**src/rtl/multicycle_controller_if.sv**
```systemverilog
// Bundle between the multi-cycle MIPS control FSM and the datapath it drives:
// instruction fields and stall in, per-state strobes and static decode fields out.
interface multicycle_controller_if;
    logic [5:0] opcode;
    logic       bit17;
    logic       stall;

    logic       pcwrite;
    logic       pcwritecond;
    logic       irwrite;
    logic       regwrite;
    logic       hilowrite;
    logic       memread;
    logic       memwrite;
    logic       iord;
    logic       jump;
    logic       link;
    logic       alusrc;
    logic       regdst;
    logic       memtoreg;
    logic       secontrol;
    logic       ls_control;
    logic       ls_secontrol;
    logic       comp_control;
    logic [3:0] aluop;
    logic [1:0] d_memwrite_s;
    logic       illegal;
    logic [2:0] state;

    modport master (
        input  opcode, bit17, stall,
        output pcwrite, pcwritecond, irwrite, regwrite, hilowrite, memread, memwrite,
               iord, jump, link, alusrc, regdst, memtoreg, secontrol, ls_control,
               ls_secontrol, comp_control, aluop, d_memwrite_s, illegal, state
    );

    modport slave (
        output opcode, bit17, stall,
        input  pcwrite, pcwritecond, irwrite, regwrite, hilowrite, memread, memwrite,
               iord, jump, link, alusrc, regdst, memtoreg, secontrol, ls_control,
               ls_secontrol, comp_control, aluop, d_memwrite_s, illegal, state
    );
endinterface

```
**src/rtl/multicycle_controller.sv**
```systemverilog
// Multi-cycle MIPS control FSM: FETCH/DECODE/EXEC/MEM/WB with parametrised wait
// states for instruction memory, data memory and multiplier latency.
module multicycle_controller #(
    parameter int IMEM_LAT = 1,
    parameter int DMEM_LAT = 1,
    parameter int MUL_LAT  = 1
) (
    input logic                    clk,
    input logic                    rst,
    multicycle_controller_if.master bus
);

    typedef enum logic [2:0] {
        S_FETCH  = 3'd0,
        S_DECODE = 3'd1,
        S_EXEC   = 3'd2,
        S_MEM    = 3'd3,
        S_WB     = 3'd4
    } state_t;

    typedef enum logic [2:0] {
        C_ALU, C_MUL, C_LOAD, C_STORE, C_BRANCH, C_J, C_JAL, C_ILL
    } class_t;

    typedef struct packed {
        class_t     cls;
        logic [3:0] aluop;
        logic       alusrc;
        logic       regdst;
        logic       memtoreg;
        logic       secontrol;
        logic       ls_control;
        logic       ls_secontrol;
        logic       comp_control;
        logic [1:0] memwrite_s;
    } dec_t;

    localparam int MAXLAT = (IMEM_LAT > DMEM_LAT) ?
                            ((IMEM_LAT > MUL_LAT) ? IMEM_LAT : MUL_LAT) :
                            ((DMEM_LAT > MUL_LAT) ? DMEM_LAT : MUL_LAT);
    localparam int CW = $clog2(MAXLAT + 1);

    function automatic dec_t decode(input logic [5:0] op, input logic b17);
        dec_t d;
        d           = '0;
        d.cls       = C_ILL;
        d.secontrol = 1'b1;
        d.memtoreg  = 1'b1;
        case (op)
            6'b000000: begin d.cls = C_ALU; d.aluop = 4'd0; d.regdst = 1'b1; end
            6'b011100: begin d.cls = C_MUL; d.aluop = 4'd1; d.regdst = 1'b1; end
            6'b011111: begin d.cls = C_ALU; d.aluop = 4'd2; d.regdst = 1'b1; end
            6'b001100: begin d.cls = C_ALU; d.aluop = 4'd3; d.alusrc = 1'b1; d.secontrol = 1'b0; end
            6'b001101: begin d.cls = C_ALU; d.aluop = 4'd4; d.alusrc = 1'b1; d.secontrol = 1'b0; end
            6'b001110: begin d.cls = C_ALU; d.aluop = 4'd5; d.alusrc = 1'b1; d.secontrol = 1'b0; end
            6'b001000: begin d.cls = C_ALU; d.aluop = 4'd6; d.alusrc = 1'b1; end
            6'b001001: begin d.cls = C_ALU; d.aluop = 4'd7; d.alusrc = 1'b1; end
            6'b001010: begin d.cls = C_ALU; d.aluop = 4'd8; d.alusrc = 1'b1; end
            6'b001011: begin d.cls = C_ALU; d.aluop = 4'd9; d.alusrc = 1'b1; end
            6'b001111: begin d.cls = C_ALU; d.aluop = 4'd10; d.alusrc = 1'b1; end
            6'b100011, 6'b100000, 6'b100001: begin
                d.cls          = C_LOAD;
                d.aluop        = 4'd6;
                d.alusrc       = 1'b1;
                d.memtoreg     = 1'b0;
                d.ls_control   = (op != 6'b100011);
                d.ls_secontrol = (op == 6'b100001);
            end
            6'b101011, 6'b101000, 6'b101001: begin
                d.cls          = C_STORE;
                d.aluop        = 4'd6;
                d.alusrc       = 1'b1;
                d.ls_control   = (op != 6'b101011);
                d.ls_secontrol = (op == 6'b101001);
                d.memwrite_s   = (op == 6'b101000) ? 2'd1 : ((op == 6'b101001) ? 2'd2 : 2'd0);
            end
            6'b000111, 6'b000110: begin
                d.cls          = C_BRANCH;
                d.aluop        = 4'd11;
                d.comp_control = (op == 6'b000110);
            end
            6'b000001: begin d.cls = C_BRANCH; d.aluop = 4'd12; d.comp_control = b17; end
            6'b000100, 6'b000101: begin
                d.cls          = C_BRANCH;
                d.aluop        = 4'd13;
                d.comp_control = (op == 6'b000101);
            end
            6'b000010: d.cls = C_J;
            6'b000011: d.cls = C_JAL;
            default:   d.cls = C_ILL;
        endcase
        return d;
    endfunction

    state_t         state;
    logic [CW-1:0]  cnt;
    logic           live;
    logic           dvalid;
    logic [5:0]     op_q;
    logic           b17_q;
    dec_t           in_dec;
    dec_t           q_dec;
    logic           fetch_last;
    logic           exec_last;
    logic           mem_last;
    logic           en;

    assign in_dec     = decode(bus.opcode, bus.bit17);
    assign q_dec      = decode(op_q, b17_q);
    assign fetch_last = (cnt == CW'(IMEM_LAT - 1));
    assign mem_last   = (cnt == CW'(DMEM_LAT - 1));
    assign exec_last  = (q_dec.cls != C_MUL) || (cnt == CW'(MUL_LAT - 1));
    assign en         = live && !bus.stall && !rst;

    // The first cycle after reset is an idle FETCH; sequencing starts once live is set.
    always_ff @(posedge clk) begin
        if (rst) begin
            state  <= S_FETCH;
            cnt    <= '0;
            live   <= 1'b0;
            dvalid <= 1'b0;
            op_q   <= '0;
            b17_q  <= 1'b0;
        end else if (bus.stall) begin
            state <= state;
        end else if (!live) begin
            live <= 1'b1;
        end else begin
            case (state)
                S_FETCH: begin
                    if (fetch_last) begin
                        state <= S_DECODE;
                        cnt   <= '0;
                    end else begin
                        cnt <= cnt + CW'(1);
                    end
                end
                S_DECODE: begin
                    op_q   <= bus.opcode;
                    b17_q  <= bus.bit17;
                    dvalid <= 1'b1;
                    cnt    <= '0;
                    if (in_dec.cls == C_J || in_dec.cls == C_JAL || in_dec.cls == C_ILL)
                        state <= S_FETCH;
                    else
                        state <= S_EXEC;
                end
                S_EXEC: begin
                    if (exec_last) begin
                        cnt <= '0;
                        case (q_dec.cls)
                            C_BRANCH:        state <= S_FETCH;
                            C_LOAD, C_STORE: state <= S_MEM;
                            default:         state <= S_WB;
                        endcase
                    end else begin
                        cnt <= cnt + CW'(1);
                    end
                end
                S_MEM: begin
                    if (mem_last) begin
                        cnt   <= '0;
                        state <= (q_dec.cls == C_LOAD) ? S_WB : S_FETCH;
                    end else begin
                        cnt <= cnt + CW'(1);
                    end
                end
                default: begin
                    cnt   <= '0;
                    state <= S_FETCH;
                end
            endcase
        end
    end

    // Per-state strobes; DECODE needs the live opcode, so these are decoded from state.
    always_comb begin
        bus.pcwrite     = 1'b0;
        bus.pcwritecond = 1'b0;
        bus.irwrite     = 1'b0;
        bus.regwrite    = 1'b0;
        bus.hilowrite   = 1'b0;
        bus.memread     = 1'b0;
        bus.memwrite    = 1'b0;
        bus.iord        = 1'b0;
        bus.jump        = 1'b0;
        bus.link        = 1'b0;
        bus.illegal     = 1'b0;
        if (en) begin
            case (state)
                S_FETCH: begin
                    bus.memread = 1'b1;
                    if (fetch_last) begin
                        bus.irwrite = 1'b1;
                        bus.pcwrite = 1'b1;
                    end
                end
                S_DECODE: begin
                    case (in_dec.cls)
                        C_J: begin
                            bus.pcwrite = 1'b1;
                            bus.jump    = 1'b1;
                        end
                        C_JAL: begin
                            bus.pcwrite  = 1'b1;
                            bus.jump     = 1'b1;
                            bus.link     = 1'b1;
                            bus.regwrite = 1'b1;
                        end
                        C_ILL:   bus.illegal = 1'b1;
                        default: bus.illegal = 1'b0;
                    endcase
                end
                S_EXEC: bus.pcwritecond = (q_dec.cls == C_BRANCH);
                S_MEM: begin
                    bus.iord     = 1'b1;
                    bus.memread  = (q_dec.cls == C_LOAD);
                    bus.memwrite = (q_dec.cls == C_STORE) && mem_last;
                end
                S_WB: begin
                    bus.hilowrite = (q_dec.cls == C_MUL);
                    bus.regwrite  = (q_dec.cls != C_MUL);
                end
                default: bus.iord = 1'b0;
            endcase
        end
    end

    assign bus.aluop        = dvalid ? q_dec.aluop        : 4'd0;
    assign bus.alusrc       = dvalid && q_dec.alusrc;
    assign bus.regdst       = dvalid && q_dec.regdst;
    assign bus.memtoreg     = dvalid && q_dec.memtoreg;
    assign bus.secontrol    = dvalid && q_dec.secontrol;
    assign bus.ls_control   = dvalid && q_dec.ls_control;
    assign bus.ls_secontrol = dvalid && q_dec.ls_secontrol;
    assign bus.comp_control = dvalid && q_dec.comp_control;
    assign bus.d_memwrite_s = dvalid ? q_dec.memwrite_s   : 2'd0;
    assign bus.state        = state;

endmodule

```
**src/flat_wrapper.sv**
```systemverilog
// flat-port wrapper written by rule: the top's interface ports become plain ports
module multicycle_controller_flat 
#(
    parameter int IMEM_LAT = 1,
    parameter int DMEM_LAT = 1,
    parameter int MUL_LAT  = 1
)
  (clk, rst, bus_opcode, bus_bit17, bus_stall, bus_pcwrite, bus_pcwritecond, bus_irwrite, bus_regwrite, bus_hilowrite, bus_memread, bus_memwrite, bus_iord, bus_jump, bus_link, bus_alusrc, bus_regdst, bus_memtoreg, bus_secontrol, bus_ls_control, bus_ls_secontrol, bus_comp_control, bus_aluop, bus_d_memwrite_s, bus_illegal, bus_state);
  multicycle_controller_if bus_i ();
  input logic clk;
  input logic rst;
  input wire logic [$bits(bus_i.opcode)-1:0] bus_opcode;
  input wire logic [$bits(bus_i.bit17)-1:0] bus_bit17;
  input wire logic [$bits(bus_i.stall)-1:0] bus_stall;
  output wire logic [$bits(bus_i.pcwrite)-1:0] bus_pcwrite;
  output wire logic [$bits(bus_i.pcwritecond)-1:0] bus_pcwritecond;
  output wire logic [$bits(bus_i.irwrite)-1:0] bus_irwrite;
  output wire logic [$bits(bus_i.regwrite)-1:0] bus_regwrite;
  output wire logic [$bits(bus_i.hilowrite)-1:0] bus_hilowrite;
  output wire logic [$bits(bus_i.memread)-1:0] bus_memread;
  output wire logic [$bits(bus_i.memwrite)-1:0] bus_memwrite;
  output wire logic [$bits(bus_i.iord)-1:0] bus_iord;
  output wire logic [$bits(bus_i.jump)-1:0] bus_jump;
  output wire logic [$bits(bus_i.link)-1:0] bus_link;
  output wire logic [$bits(bus_i.alusrc)-1:0] bus_alusrc;
  output wire logic [$bits(bus_i.regdst)-1:0] bus_regdst;
  output wire logic [$bits(bus_i.memtoreg)-1:0] bus_memtoreg;
  output wire logic [$bits(bus_i.secontrol)-1:0] bus_secontrol;
  output wire logic [$bits(bus_i.ls_control)-1:0] bus_ls_control;
  output wire logic [$bits(bus_i.ls_secontrol)-1:0] bus_ls_secontrol;
  output wire logic [$bits(bus_i.comp_control)-1:0] bus_comp_control;
  output wire logic [$bits(bus_i.aluop)-1:0] bus_aluop;
  output wire logic [$bits(bus_i.d_memwrite_s)-1:0] bus_d_memwrite_s;
  output wire logic [$bits(bus_i.illegal)-1:0] bus_illegal;
  output wire logic [$bits(bus_i.state)-1:0] bus_state;
  assign bus_i.opcode = bus_opcode;
  assign bus_i.bit17 = bus_bit17;
  assign bus_i.stall = bus_stall;
  assign bus_pcwrite = bus_i.pcwrite;
  assign bus_pcwritecond = bus_i.pcwritecond;
  assign bus_irwrite = bus_i.irwrite;
  assign bus_regwrite = bus_i.regwrite;
  assign bus_hilowrite = bus_i.hilowrite;
  assign bus_memread = bus_i.memread;
  assign bus_memwrite = bus_i.memwrite;
  assign bus_iord = bus_i.iord;
  assign bus_jump = bus_i.jump;
  assign bus_link = bus_i.link;
  assign bus_alusrc = bus_i.alusrc;
  assign bus_regdst = bus_i.regdst;
  assign bus_memtoreg = bus_i.memtoreg;
  assign bus_secontrol = bus_i.secontrol;
  assign bus_ls_control = bus_i.ls_control;
  assign bus_ls_secontrol = bus_i.ls_secontrol;
  assign bus_comp_control = bus_i.comp_control;
  assign bus_aluop = bus_i.aluop;
  assign bus_d_memwrite_s = bus_i.d_memwrite_s;
  assign bus_illegal = bus_i.illegal;
  assign bus_state = bus_i.state;
  multicycle_controller #(.IMEM_LAT(IMEM_LAT), .DMEM_LAT(DMEM_LAT), .MUL_LAT(MUL_LAT)) u_core (.clk(clk), .rst(rst), .bus(bus_i));
endmodule
```
**config.mk**
```make
export PLATFORM = ihp-sg13g2
export DESIGN_NAME = multicycle_controller_flat
export DESIGN_NICKNAME = d
export VERILOG_FILES = /design/src/rtl/multicycle_controller_if.sv /design/src/rtl/multicycle_controller.sv /design/src/flat_wrapper.sv
export SDC_FILE = /design/constraint.sdc
export NUM_CORES = 1
export LEC_CHECK = 0
export BUFFER_PORTS_ARGS = -buffer_cell sg13g2_buf_2
export CAP_MARGIN = 40
export CORE_MARGIN = 18
export CORE_UTILIZATION = 48
export CTS_BUF_LIST = sg13g2_buf_16
export DETAILED_ROUTE_END_ITERATION = 8
export PLACE_DENSITY_LB_ADDON = 0.12
export SETUP_SLACK_MARGIN = 0.3
export SYNTH_ARGS = -nofsm -noshare
export SYNTH_HDL_FRONTEND = slang
export SYNTH_SLANG_ARGS = --single-unit
```
**constraint.sdc**
```tcl
create_clock -name clk -period 0.92 [get_ports clk]
set_input_delay 0.184 -clock clk [delete_from_list [all_inputs] [get_ports clk]]
set_output_delay 0.184 -clock clk [all_outputs]
set_load 0.02 [all_outputs]
```
==> reports/qor.yml, run 1 <==
status:
  status: "stopped before the end"
  stop_stage: "global routing"
  error_line: "[ERROR DPL-0038] Utilization greater than 100%, impossible to legalize"
sta:
  worstEpCategory: "top-level output"
  crit_endpoint: "bus_regwrite"
placed_design:
  port-buffer-count: 36
  place_area_sq_mm: 0.002997
  place_inst: 264
  gp_congestion: 0.5187
  post-dp-hpwl_microns: 4450
  dp_slack_ns: -0.2096
clock_tree:
  cts-root-buf: "buf_16"
  cts_max_level: 1
  cts-hold-fix-buffers: 0
  cts_buffer_depth: 2
  clock_sinks: 12
  cts_buffers: 3
floorplanning:
  die_h_microns: 99.63
  io_pins: 37
  rows: 16
  die-width_microns: 99.63
  start_util: 0.5071
yosys:
  syn_area_per_cell_sq_um: 12.15
  ys_warn_count: 1
  synth_seq_cells: 12
  synth_area_leader_cell: "dfrbpq_1"
  ys.flop_type: "dfrbpq_1"
  synth_area_sq_mm: 0.001943
  synth_top_cell_area_share: 0.3025
  seq_area_frac_synth: 0.3025
  postSynthCellCount: 160
  synth.area.top_cells: "dfrbpq_1, a21oi_1, nand2_1, nor2_1, nor3_1"
  synth_cell_types: 27
global_route:
  grt_max_degree: 9
-- cells by family after synthesis --
group	after synthesis	synth area share
multiplexers	1	0.009337
AND/OR/NAND/NOR	93	0.4304
AO/OA/AOI/OAI	34	0.1737
XOR/XNOR	1	0.007470
other	1	0.003735
buffers and inverters	18	0.07283
flip-flops	12	0.3025
-- stage by stage --
stage / hold slack, ns / setup TNS (ns)
after detailed placement: 0.3115 / -3.488
after floorplan: 0.2397 / -0.8885
after CTS: 0.2177 / -6.114
after global placement: 0.3060 / -2.661
-- cell usage after synthesis (2+ instances only) --
master / count
nand2_1: 21
nor2_1: 20
a21oi_1: 18
nor3_1: 13
dfrbpq_1: 12
o21ai_1: 10
inv_1: 9
and2_1: 8
nor4_1: 7
a221oi_1: 4
nand2b_1: 4
or2_1: 4
or3_1: 4
buf_1: 3
buf_2: 3
buf_4: 3
nand3b_1: 3
nor2b_1: 3
a21o_1: 2
nor3_2: 2
-- timing repair --
item / in CTS
cloned: 0
pin swaps: 23
setup buffers: 12
resized for setup: 35
endpoints found under the setup margin: 38
==> inputs of run 2 (changes only) <==
--- a/config.mk
+++ b/config.mk
@@ -7,12 +7,10 @@
 export LEC_CHECK = 0
 export BUFFER_PORTS_ARGS = -buffer_cell sg13g2_buf_2
 export CAP_MARGIN = 40
-export CORE_MARGIN = 18
-export CORE_UTILIZATION = 48
-export CTS_BUF_LIST = sg13g2_buf_16
+export CORE_AREA = 18 18 109 112
 export DETAILED_ROUTE_END_ITERATION = 8
-export PLACE_DENSITY_LB_ADDON = 0.12
-export SETUP_SLACK_MARGIN = 0.3
+export DIE_AREA = 0 0 127 130
+export PLACE_DENSITY_LB_ADDON = 0.15
 export SYNTH_ARGS = -nofsm -noshare
 export SYNTH_HDL_FRONTEND = slang
 export SYNTH_SLANG_ARGS = --single-unit
==> constraint.sdc (replaced) <==
create_clock -name clk -period 1.2 [get_ports clk]
set_input_delay 0.24 -clock clk [delete_from_list [all_inputs] [get_ports clk]]
set_output_delay 0.24 -clock clk [all_outputs]
set_load 0.02 [all_outputs]
==> run 2 against run 1 <==
  * The flow now finishes, with violations (setup timing)
  * Synthesized area unchanged
  * Synthesized cell count unchanged
==> reports/qor.yml, run 2 <==
status:
  status: "complete, but fails checks"
  violations: "setup timing"
floorplanning:
  die_h_microns: 130  # +30%
  io_pins: 37  # unchanged
  coreArea_sq_mm: 0.008230
  dieArea_sq_mm: 0.01651
  start_util: 0.2361  # -0.2710
  die-width_microns: 127  # +27%
  rows: 24  # +8
  taps: 0
sta:
  worstMarginPinSlew_ns: 0.2435
  min_period_ns: 1.242
  fanout_violations: 0
  finalHoldViolations: 0
  final.setup.worst_slack_ns: -0.04192
  fin_crit_sh: 1.035
  slew_headroom: 0.9029
  finalSetupTns_ns: -0.2837
  clock_skew_ns: 0.001351
  slew_violations: 0
  setup_viol: 12
  rsz0062_at_grt: "true"
  max_freq_mhz: 805.2
global_route:
  grt_pass1_wl_microns: 8388
  grt_pass1_vias: 1422
  antenna_found_initial: 0
  grt_overflow: 0
  grt_util_all_layers: 0.04404
  grt_max_degree: 9
worst_hold_path:
  hold_path_depth: 2
  hp-start: "bus_stall"
  hold_end: "u_core.live"
  hp-class: "primary input to register"
setup_path:
  end_kind: "output pin"
  worstPathArrival_ns: 1.00
  worst-setup-path-type: "register to output pin"
  r2r_cells: 7
  cp-start-kind: "register"
  r2r_slack_ns: 0.13
  cp_max_fo: 5
  reg2reg_from: "u_core.live"
  required_ns: 0.96
  timing.rr.end: "u_core.op_q[5]"
layout:
  layout_common_cells: "buf_2, buf_1, nand2_1"
  stdcell_count: 258
  reg.largest.list: "u_core.op_q x6, u_core.bus.state x3"
  final_nets: 269
  postLayoutCellArea_sq_mm: 0.003054
  area_delta_synth_final_pct: 57.14
  largest_register_ffs: 6
  fill_cells: 569
  diodes: 0
  multi_input_area_sq_mm: 0.001372
  final_common_cell: "buf_2"
  drive_above_1_share: 0.3837
  regMostFlops: "u_core.op_q"
  layout.area.seq_sq_um: 600.6
clock_tree:
  cts_max_level: 1  # unchanged
  clock_latency_ns: 0.17
  cts_tree: "done"
  cts_buffer_depth: 2  # unchanged
  cts_buffers: 3  # unchanged
  path_clk_slew_ns: 0.05
  cts-root-buf: "buf_4"
  clock_sinks: 12  # unchanged
  cts-hold-fix-buffers: 0  # unchanged
placed_design:
  place_inst: 231  # -13%
  dp_slack_ns: -0.003454  # +0.2062 ns
  post-dp-hpwl_microns: 4214  # -5.3%
  place_area_sq_mm: 0.002502  # -17%
  port-buffer-count: 36  # unchanged
  gp_congestion: 0.5157  # -0.58%
yosys:
  synth_area_leader_cell: "dfrbpq_1"
  ys_warn_count: 1  # unchanged
  postSynthCellCount: 160  # unchanged
  synth_top_cell_area_share: 0.3025  # unchanged
  synthTopCellsByCount: "nand2_1, nor2_1, a21oi_1, nor3_1, dfrbpq_1"
  syn_area_per_cell_sq_um: 12.15  # unchanged
  synthMostInstantiatedCell: "nand2_1"
  synth_cell_types: 27  # unchanged
  synth_seq_cells: 12  # unchanged
  ys.flop_type: "dfrbpq_1"
  synth.area.top_cells: "dfrbpq_1, a21oi_1, nand2_1, nor2_1, nor3_1"
  synth_area_sq_mm: 0.001943  # unchanged
  seq_area_frac_synth: 0.3025  # unchanged
pwr:
  p_per_area_mw_per_mm2: 281.3
  peakVddDrop_mv: 2.394
  fin_total_pwr_mw: 0.8591
  leakage_nw: 335.5
job:
  cap_violations: 0
routing:
  routedWlPerCell_microns: 21.14
  via_per_inst: 5.353
  routed_wl_microns: 5455
  drt_iter0_markers: 73
  ant_nets: 0
  routed-via-count: 1381
  drt_first_pass_iters: 4
  drt_drc_violations_left: 0
## run 2: critical path, stage by stage, from the launching register on
cell	delay [ns]
dfrbpq_1	0.25
buf_2	0.14
nand3b_1	0.13
nor2_2	0.08
and3_1	0.14
buf_8	0.08
## run 2: kinds of logic after synthesis
group	count (synthesis)	synth area share
simple gates	93	0.4304
compound gates	34	0.1737
buf+inv	18	0.07283
flops	12	0.3025
xor+xnor	1	0.007470
mux	1	0.009337
other cells	1	0.003735
## run 2: worst max path at each step
stage,startpoint,to,slack (ns)
floorplan,bus_stall,bus_regwrite,-0.06
global placement,bus_stall,bus_pcwritecond,0.003
detailed placement,bus_stall,bus_pcwritecond,-0.003
CTS,u_core.op_q[1],bus_aluop[1],-0.05
global route,u_core.bus.state[2],bus_regwrite,-0.12
finish,u_core.bus.state[1],bus_memwrite,-0.04
## run 2: metrics by stage
step	utilization	hold slack (ns)
2_1_floorplan	-	0.2694
5_1_grt	0.3710	0.2200
3_3_place_gp	0.3040	0.2879
6_report	0.3710	0.2160
4_1_cts	0.3393	0.2159
3_5_place_dp	0.3040	0.3004
## run 2: area by class of cell
class | count | share of cell area
multi-input combinational | 129 | 0.4492
sequential | 12 | 0.1967
inverter | 9 | 0.01961
timing repair buffer | 92 | 0.2894
clock buffer | 4 | 0.01664
tie | 12 | 0.02852
## run 2: layer usage
layer   share of wire  GRT usage  routed length (microns)  up-vias
Metal5              0          0                        0        -
Metal4         0.0097          0                       53        0
Metal3           0.46    0.07664                     2508       18
Metal2           0.53     0.1017                     2893      618
Metal1              -          -                        -      745
## run 2: power breakdown
group          internal, mW  switching, mW
Clock                 0.101         0.0887
Combinational        0.0467         0.0653
Sequential            0.552        0.00446
Total                 0.700          0.158
## run 2: repair_timing
action / in CTS / in global routing
pin swaps: 10 / 14
gates cloned: 0 / 0
endpoints found under the setup margin: 20 / 22
setup buffers: 10 / 14
endpoints found under the hold margin: 0 / 0
gates resized for setup: 30 / 34
(Power assumes the default switching activity.)
==> inputs of run 3 (changes only) <==
==> constraint.sdc (replaced) <==
create_clock -name clk -period 1.1 [get_ports clk]
set_input_delay 0.22 -clock clk [delete_from_list [all_inputs] [get_ports clk]]
set_output_delay 0.22 -clock clk [all_outputs]
set_load 0.02 [all_outputs]
==> run 3 against run 2 <==
  * The run still ends with setup timing unresolved
  * Cell count up 4.3%
  * Die area is the same
  * First-iteration DRC count decreased by 38%
  * Via count increased by 2.5%
  * Power grew 10%
  * Global-route usage stayed put
  * Combinational power rose by 17%
  * Worst hold slack lost 0.0021 ns
  * Highest routed layer unchanged
==> reports/qor.yml, run 3 (same netlist as run 2, synthesis figures left out) <==
floorplanning:
  taps: 0  # unchanged
  die-width_microns: 127  # unchanged
  io_pins: 37  # unchanged
  coreArea_sq_mm: 0.008230  # unchanged
  die_h_microns: 130  # unchanged
  rows: 24  # unchanged
  dieArea_sq_mm: 0.01651  # unchanged
  start_util: 0.2361  # unchanged
setup_path:
  worstPathArrival_ns: 1.02  # +0.02 ns
  cp-start-kind: "register"
  required_ns: 0.88  # -0.08 ns
  end_kind: "output pin"
  worst-path-buf-inv: 1  # -1
  crit_slowest_cell: "dfrbpq_2"
  critical_path.top_delay_family: "simple AND/OR/NAND/NOR gates"
  cp_max_fo: 4  # -1
  max_stage_delay_ns: 0.22  # -0.03 ns
  path_cells: "nand2b_2 -> nor4_2 -> a21oi_2 -> nor3_2 -> buf_2"
  worst-setup-path-type: "register to output pin"
layout:
  diodes: 0  # unchanged
  reg.largest.list: "u_core.op_q x6, u_core.bus.state x3"
  largest_register_ffs: 6  # unchanged
  area_delta_synth_final_pct: 71.71
  regMostFlops: "u_core.op_q"
  layout_common_cells: "buf_1, buf_2, nand2_1, buf_8"
  stdcell_count: 269  # +4.3%
  final_nets: 280  # +4.1%
  fin_util: 0.4054  # +0.03439
  fill_cells: 563  # -1.1%
  drive_above_1_share: 0.4052  # +0.02148
sta:
  finalSetupTns_ns: -2.084  # -1.801 ns
  fin_crit_sh: 1.127
  final.setup.worst_slack_ns: -0.1400  # -0.09811 ns
  slew_headroom: 0.9070  # +0.004060
  slew_violations: 0  # unchanged
  finalHoldViolations: 0  # unchanged
  fanout_violations: 0  # unchanged
  rsz0062_at_grt: "true"
  worstMarginPinSlew_ns: 0.2333  # -0.01018 ns
  setup_viol: 24  # +12
  max_freq_mhz: 806.4
  clock_skew_ns: 0.002110  # +0.0007594 ns
  min_period_ns: 1.240
routing:
  via_per_inst: 5.264  # -1.7%
  routed_wl_microns: 5479  # +0.44%
  ant_nets: 0  # unchanged
  routed-via-count: 1416  # +2.5%
  drt_first_pass_iters: 4  # unchanged
  drt_drc_violations_left: 0  # unchanged
  drt_iter0_markers: 45  # -38%
  routedWlPerCell_microns: 20.37  # -3.7%
pwr:
  peakVddDrop_mv: 5.075  # +110%
  p_seq_frac: 0.641  # -0.007
  leakage_nw: 322.2  # -4.0%
  clock_power_share: 0.221  # about the same
  p_comb_frac: 0.138  # +0.008
  p_switching_mw: 0.1757  # +11%
  switching_share: 0.1855  # +0.001003
  internal_power_mw: 0.7714  # +10%
  p_per_area_mw_per_mm2: 283.9  # +0.93%
global_route:
  grt_pass1_wl_microns: 8474  # +1.0%
  grt_pass1_vias: 1456  # +2.4%
  antenna_found_initial: 0  # unchanged
  grt_max_degree: 9  # unchanged
  grt_util_all_layers: 0.04404  # unchanged
  grt_overflow: 0  # unchanged
clock_tree:
  clock_latency_ns: 0.17  # about the same
  cts_buffers: 3  # unchanged
  cts-hold-fix-buffers: 0  # unchanged
  cts_buffer_depth: 2  # unchanged
  cts-root-buf: "buf_4"
  cts_tree: "done"
  path_clk_slew_ns: 0.05  # about the same
  clock_sinks: 12  # unchanged
  cts_max_level: 1  # unchanged
placed_design:
  post-dp-hpwl_microns: 4308  # +2.2%
  port-buffer-count: 36  # unchanged
  place_inst: 248  # +7.4%
  gp_congestion: 0.5094  # -1.2%
  dp_slack_ns: -0.09588  # -0.09243 ns
worst_hold_path:
  hp-class: "primary input to register"
status:
  violations: "setup timing"
  status: "complete, but fails checks"
job:
  cap_violations: 0  # unchanged
[run 3: what timing repair did]
item                       CTS  global route
setup buffers               10             8
pin swaps                   15            22
resized for setup           42            37
setup endpoints to repair   25            25
[run 3: metrics by stage]
step | hold slack [ns] | total power, mW | instance area (sq um)
2_1_floorplan | 0.2694 | 0.6721 | 2039
3_3_place_gp | 0.2835 | 0.7242 | 2651
3_5_place_dp | 0.2856 | 0.7235 | 2651
4_1_cts | 0.2143 | 0.9413 | 3032
5_1_grt | 0.2174 | 0.9868 | 3337
6_report | 0.2139 | 0.9474 | 3337
[run 3: path summary, 6_finish.rpt]
kind             startpoint                  end  slack, ns  cells past startpoint
min reg2reg     u_core.live          u_core.live       0.29                      2
max          u_core.op_q[2]          bus_memread      -0.14                      5
min                     rst          u_core.live       0.21                      2
max reg2reg  u_core.op_q[1]  u_core.bus.state[2]       0.02                      7
[run 3: metal layers]
metal	global-route usage	share of wire	routed length, microns	vias up
Metal5	0	0	0	-
Metal3	0.07402	0.46	2533	14
Metal2	0.1050	0.53	2917	635
Metal1	-	-	-	767
Metal4	0	0.0051	28	0
[run 3: final cells by class]
type / count / area (sq um) / area share
Clock buffer: 4 / 50.80 / 0.01523
Inverter: 9 / 65.32 / 0.01958
Multi-Input combinational cell: 129 / 1390 / 0.4165
Sequential cell: 12 / 602.4 / 0.1805
Tie cell: 12 / 87.09 / 0.02610
Timing Repair Buffer: 103 / 1141 / 0.3420
[run 3: power by group through the flow]
stage                     clock network (mW)  logic, mW  registers (mW)
after global placement                     0      0.110           0.614
after detailed placement                   0      0.110           0.614
after global routing                   0.235      0.144           0.607
final                                  0.209      0.131           0.608
after floorplan                            0     0.0544           0.618
after CTS                              0.216      0.119           0.607
==> inputs of run 4 (changes only) <==
--- a/config.mk
+++ b/config.mk
@@ -11,6 +11,7 @@
 export DETAILED_ROUTE_END_ITERATION = 8
 export DIE_AREA = 0 0 127 130
 export PLACE_DENSITY_LB_ADDON = 0.15
+export SETUP_SLACK_MARGIN = 0.4
 export SYNTH_ARGS = -nofsm -noshare
 export SYNTH_HDL_FRONTEND = slang
 export SYNTH_SLANG_ARGS = --single-unit
==> run 4 against run 3 <==
  * The run still ends with setup timing unresolved
  * Via count up 2.5%
  * Largest power group unchanged
  * Sequential power about the same
  * Worst hold slack better by 0.0028 ns
  * Cell count up 7.1%
  * Largest cell class unchanged
  * Worst setup slack worse by 0.065 ns
  * Core utilization up 5.3 points
  * Clock skew down 0.00066 ns
==> reports/qor.yml, run 4 (same netlist as run 2, synthesis figures left out) <==
clock_tree:
  cts_buffer_depth: 2  # unchanged
  cts_tree: "done"
  clock_sinks: 12  # unchanged
  cts-root-buf: "buf_4"
  path_clk_slew_ns: 0.05  # about the same
  cts_buffers: 3  # unchanged
  clock_latency_ns: 0.17  # about the same
  cts_max_level: 1  # unchanged
  cts-hold-fix-buffers: 0  # unchanged
setup_path:
  crit_slowest_cell: "or3_1"
  critical_path.top_delay_family: "simple AND/OR/NAND/NOR gates"
  timing.rr.end: "u_core.bus.state[2]"
  r2r_slack_ns: -0.05  # -0.07 ns
  worst-setup-path-type: "register to output pin"
  cp-start-kind: "register"
  required_ns: 0.88  # about the same
  end_kind: "output pin"
  worst-path-buf-inv: 1  # unchanged
  path_cells: "nand2b_1 -> or3_1 -> nor3_2 -> a21o_1 -> buf_2"
  worstPathArrival_ns: 1.08  # +0.06 ns
  cp_max_fo: 4  # unchanged
  reg2reg_from: "u_core.bus.state[0]"
  max_stage_delay_ns: 0.20  # -0.02 ns
  crit_cells: 5  # unchanged
  r2r_cells: 8  # +1
global_route:
  grt_overflow: 0  # unchanged
  busiest_layer: "Metal2"
  antenna_found_initial: 0  # unchanged
  grt_util_all_layers: 0.04724  # +0.003198
  use_metal4: 0  # unchanged
  grtUsagemetal2: 0.1193  # +0.01421
  grt_max_degree: 9  # unchanged
  grt_pass1_vias: 1541  # +5.8%
  grt_pass1_wl_microns: 9136  # +7.8%
  metal3_usage: 0.07424  # +0.0002183
sta:
  clock_skew_ns: 0.001446  # -0.0006642 ns
  finalSetupTns_ns: -3.079  # -0.9951 ns
  slew_headroom: 0.9026  # -0.004413
  rsz0062_at_grt: "true"
  slew_violations: 0  # unchanged
  setup_viol: 32  # +33%
  max_freq_mhz: 766.4  # -5.0%
  worstMarginPinSlew_ns: 0.2443  # +0.01106 ns
  min_period_ns: 1.305  # +0.06482 ns
  finalHoldViolations: 0  # unchanged
  fin_crit_sh: 1.186  # +0.05893
  fanout_violations: 0  # unchanged
  final.setup.worst_slack_ns: -0.2049  # -0.06483 ns
floorplanning:
  coreArea_sq_mm: 0.008230  # unchanged
  die-width_microns: 127  # unchanged
  rows: 24  # unchanged
  io_pins: 37  # unchanged
  start_util: 0.2361  # unchanged
  die_h_microns: 130  # unchanged
  taps: 0  # unchanged
  dieArea_sq_mm: 0.01651  # unchanged
layout:
  final_common_cell: "buf_1"
  final_nets: 299  # +6.8%
  largest_register_ffs: 6  # unchanged
  regMostFlops: "u_core.op_q"
  drive_above_1_share: 0.5208  # +0.1156
  area_delta_synth_final_pct: 94.12
  layout_common_cells: "buf_1, buf_2, buf_8"
  diodes: 0  # unchanged
  postLayoutCellArea_sq_mm: 0.003772  # +13%
  fin_util: 0.4583  # +0.05291
  reg.largest.list: "u_core.op_q x6, u_core.bus.state x3"
  fill_cells: 548  # -2.7%
routing:
  ant_nets: 0  # unchanged
  via_per_inst: 5.042  # -4.2%
  drt_drc_violations_left: 0  # unchanged
  routed-via-count: 1452  # +2.5%
  routed_wl_microns: 5689  # +3.8%
  drt_iter0_markers: 59  # +31%
  drt_first_pass_iters: 4  # unchanged
  routedWlPerCell_microns: 19.75  # -3.0%
placed_design:
  post-dp-hpwl_microns: 4191  # -2.7%
  place_area_sq_mm: 0.002823  # +6.5%
  gp_congestion: 0.4920  # -3.4%
  port-buffer-count: 36  # unchanged
  dp_slack_ns: -0.07353  # +0.02236 ns
worst_hold_path:
  hp-start: "bus_bit17"
  hold_end: "u_core.b17_q"
  hold_path_depth: 3  # +1
  hp-class: "primary input to register"
pwr:
  peakVddDrop_mv: 3.263  # -36%
  p_per_area_mw_per_mm2: 267.0  # -6.0%
  p_seq_frac: 0.604  # -0.037
  switching_share: 0.1900  # +0.004547
  internal_power_mw: 0.8154  # +5.7%
  clock_power_share: 0.207  # -0.014
  p_switching_mw: 0.1914  # +8.9%
  p_comb_frac: 0.189  # +0.051
  fin_total_pwr_mw: 1.007  # +6.3%
  leakage_nw: 303.8  # -5.7%
status:
  status: "complete, but fails checks"
  violations: "setup timing"
job:
  cap_violations: 0  # unchanged
-- run 4: cell count changes in the layout (fill, tap and decap cells not counted), sizes merged --
| cell | previous run | this run |
|---|---|---|
| buf | 107 | 126 |
-- run 4: per-stage QoR --
stage | cells | hold WS [ns]
after floorplan | 171 | 0.2694
after global placement | 246 | 0.2807
after detailed placement | 246 | 0.2802
after CTS | 276 | 0.2081
after global routing | 288 | 0.2088
final | 288 | 0.2167
-- run 4: how the worst max path moves through the flow --
stage / endpoint / slack (ns) / startpoint
after global routing: bus_regwrite / -0.28 / u_core.bus.state[2]
after global placement: bus_regwrite / -0.06 / bus_stall
final: bus_regwrite / -0.20 / u_core.bus.state[2]
after floorplan: bus_regwrite / -0.12 / bus_stall
after CTS: bus_regwrite / -0.16 / u_core.bus.state[2]
after detailed placement: bus_regwrite / -0.07 / bus_stall
-- run 4: final cells by class --
type	count	area (sq um)	share of cell area
Inverter	9	74.39	0.01972
Clock buffer	4	50.80	0.01347
Multi-Input combinational cell	129	1513	0.4012
Tie cell	12	87.09	0.02309
Sequential cell	12	604.2	0.1602
Timing Repair Buffer	122	1442	0.3824
-- run 4: per-layer routing --
| layer | vias to the layer above | wire (microns) |
|---|---|---|
| Metal5 | - | 0 |
| Metal4 | 0 | 70 |
| Metal3 | 5 | 2471 |
| Metal2 | 639 | 3147 |
| Metal1 | 808 | - |
-- run 4: repair_timing --
item | in CTS | in global routing
gates resized for setup | 78 | 20
endpoints found under the setup margin | 38 | 38
setup buffers | 26 | 12
pin swaps | 32 | 30
-- run 4: power by group through the flow --
| stage | clock [mW] | sequential, mW | combinational (mW) |
|---|---|---|---|
| 2_1_floorplan | 0 | 0.619 | 0.0622 |
| 3_3_place_gp | 0 | 0.616 | 0.116 |
| 3_5_place_dp | 0 | 0.617 | 0.116 |
| 4_1_cts | 0.217 | 0.607 | 0.164 |
| 5_1_grt | 0.236 | 0.608 | 0.207 |
| 6_report | 0.208 | 0.609 | 0.191 |
-- run 4: worst reg2reg max path, delay by kind of cell (launching register included) --
kind / cells / stage delay (ns)
simple gates: 3 / 0.33
buf+inv: 4 / 0.32
flops: 1 / 0.19
compound gates: 1 / 0.17
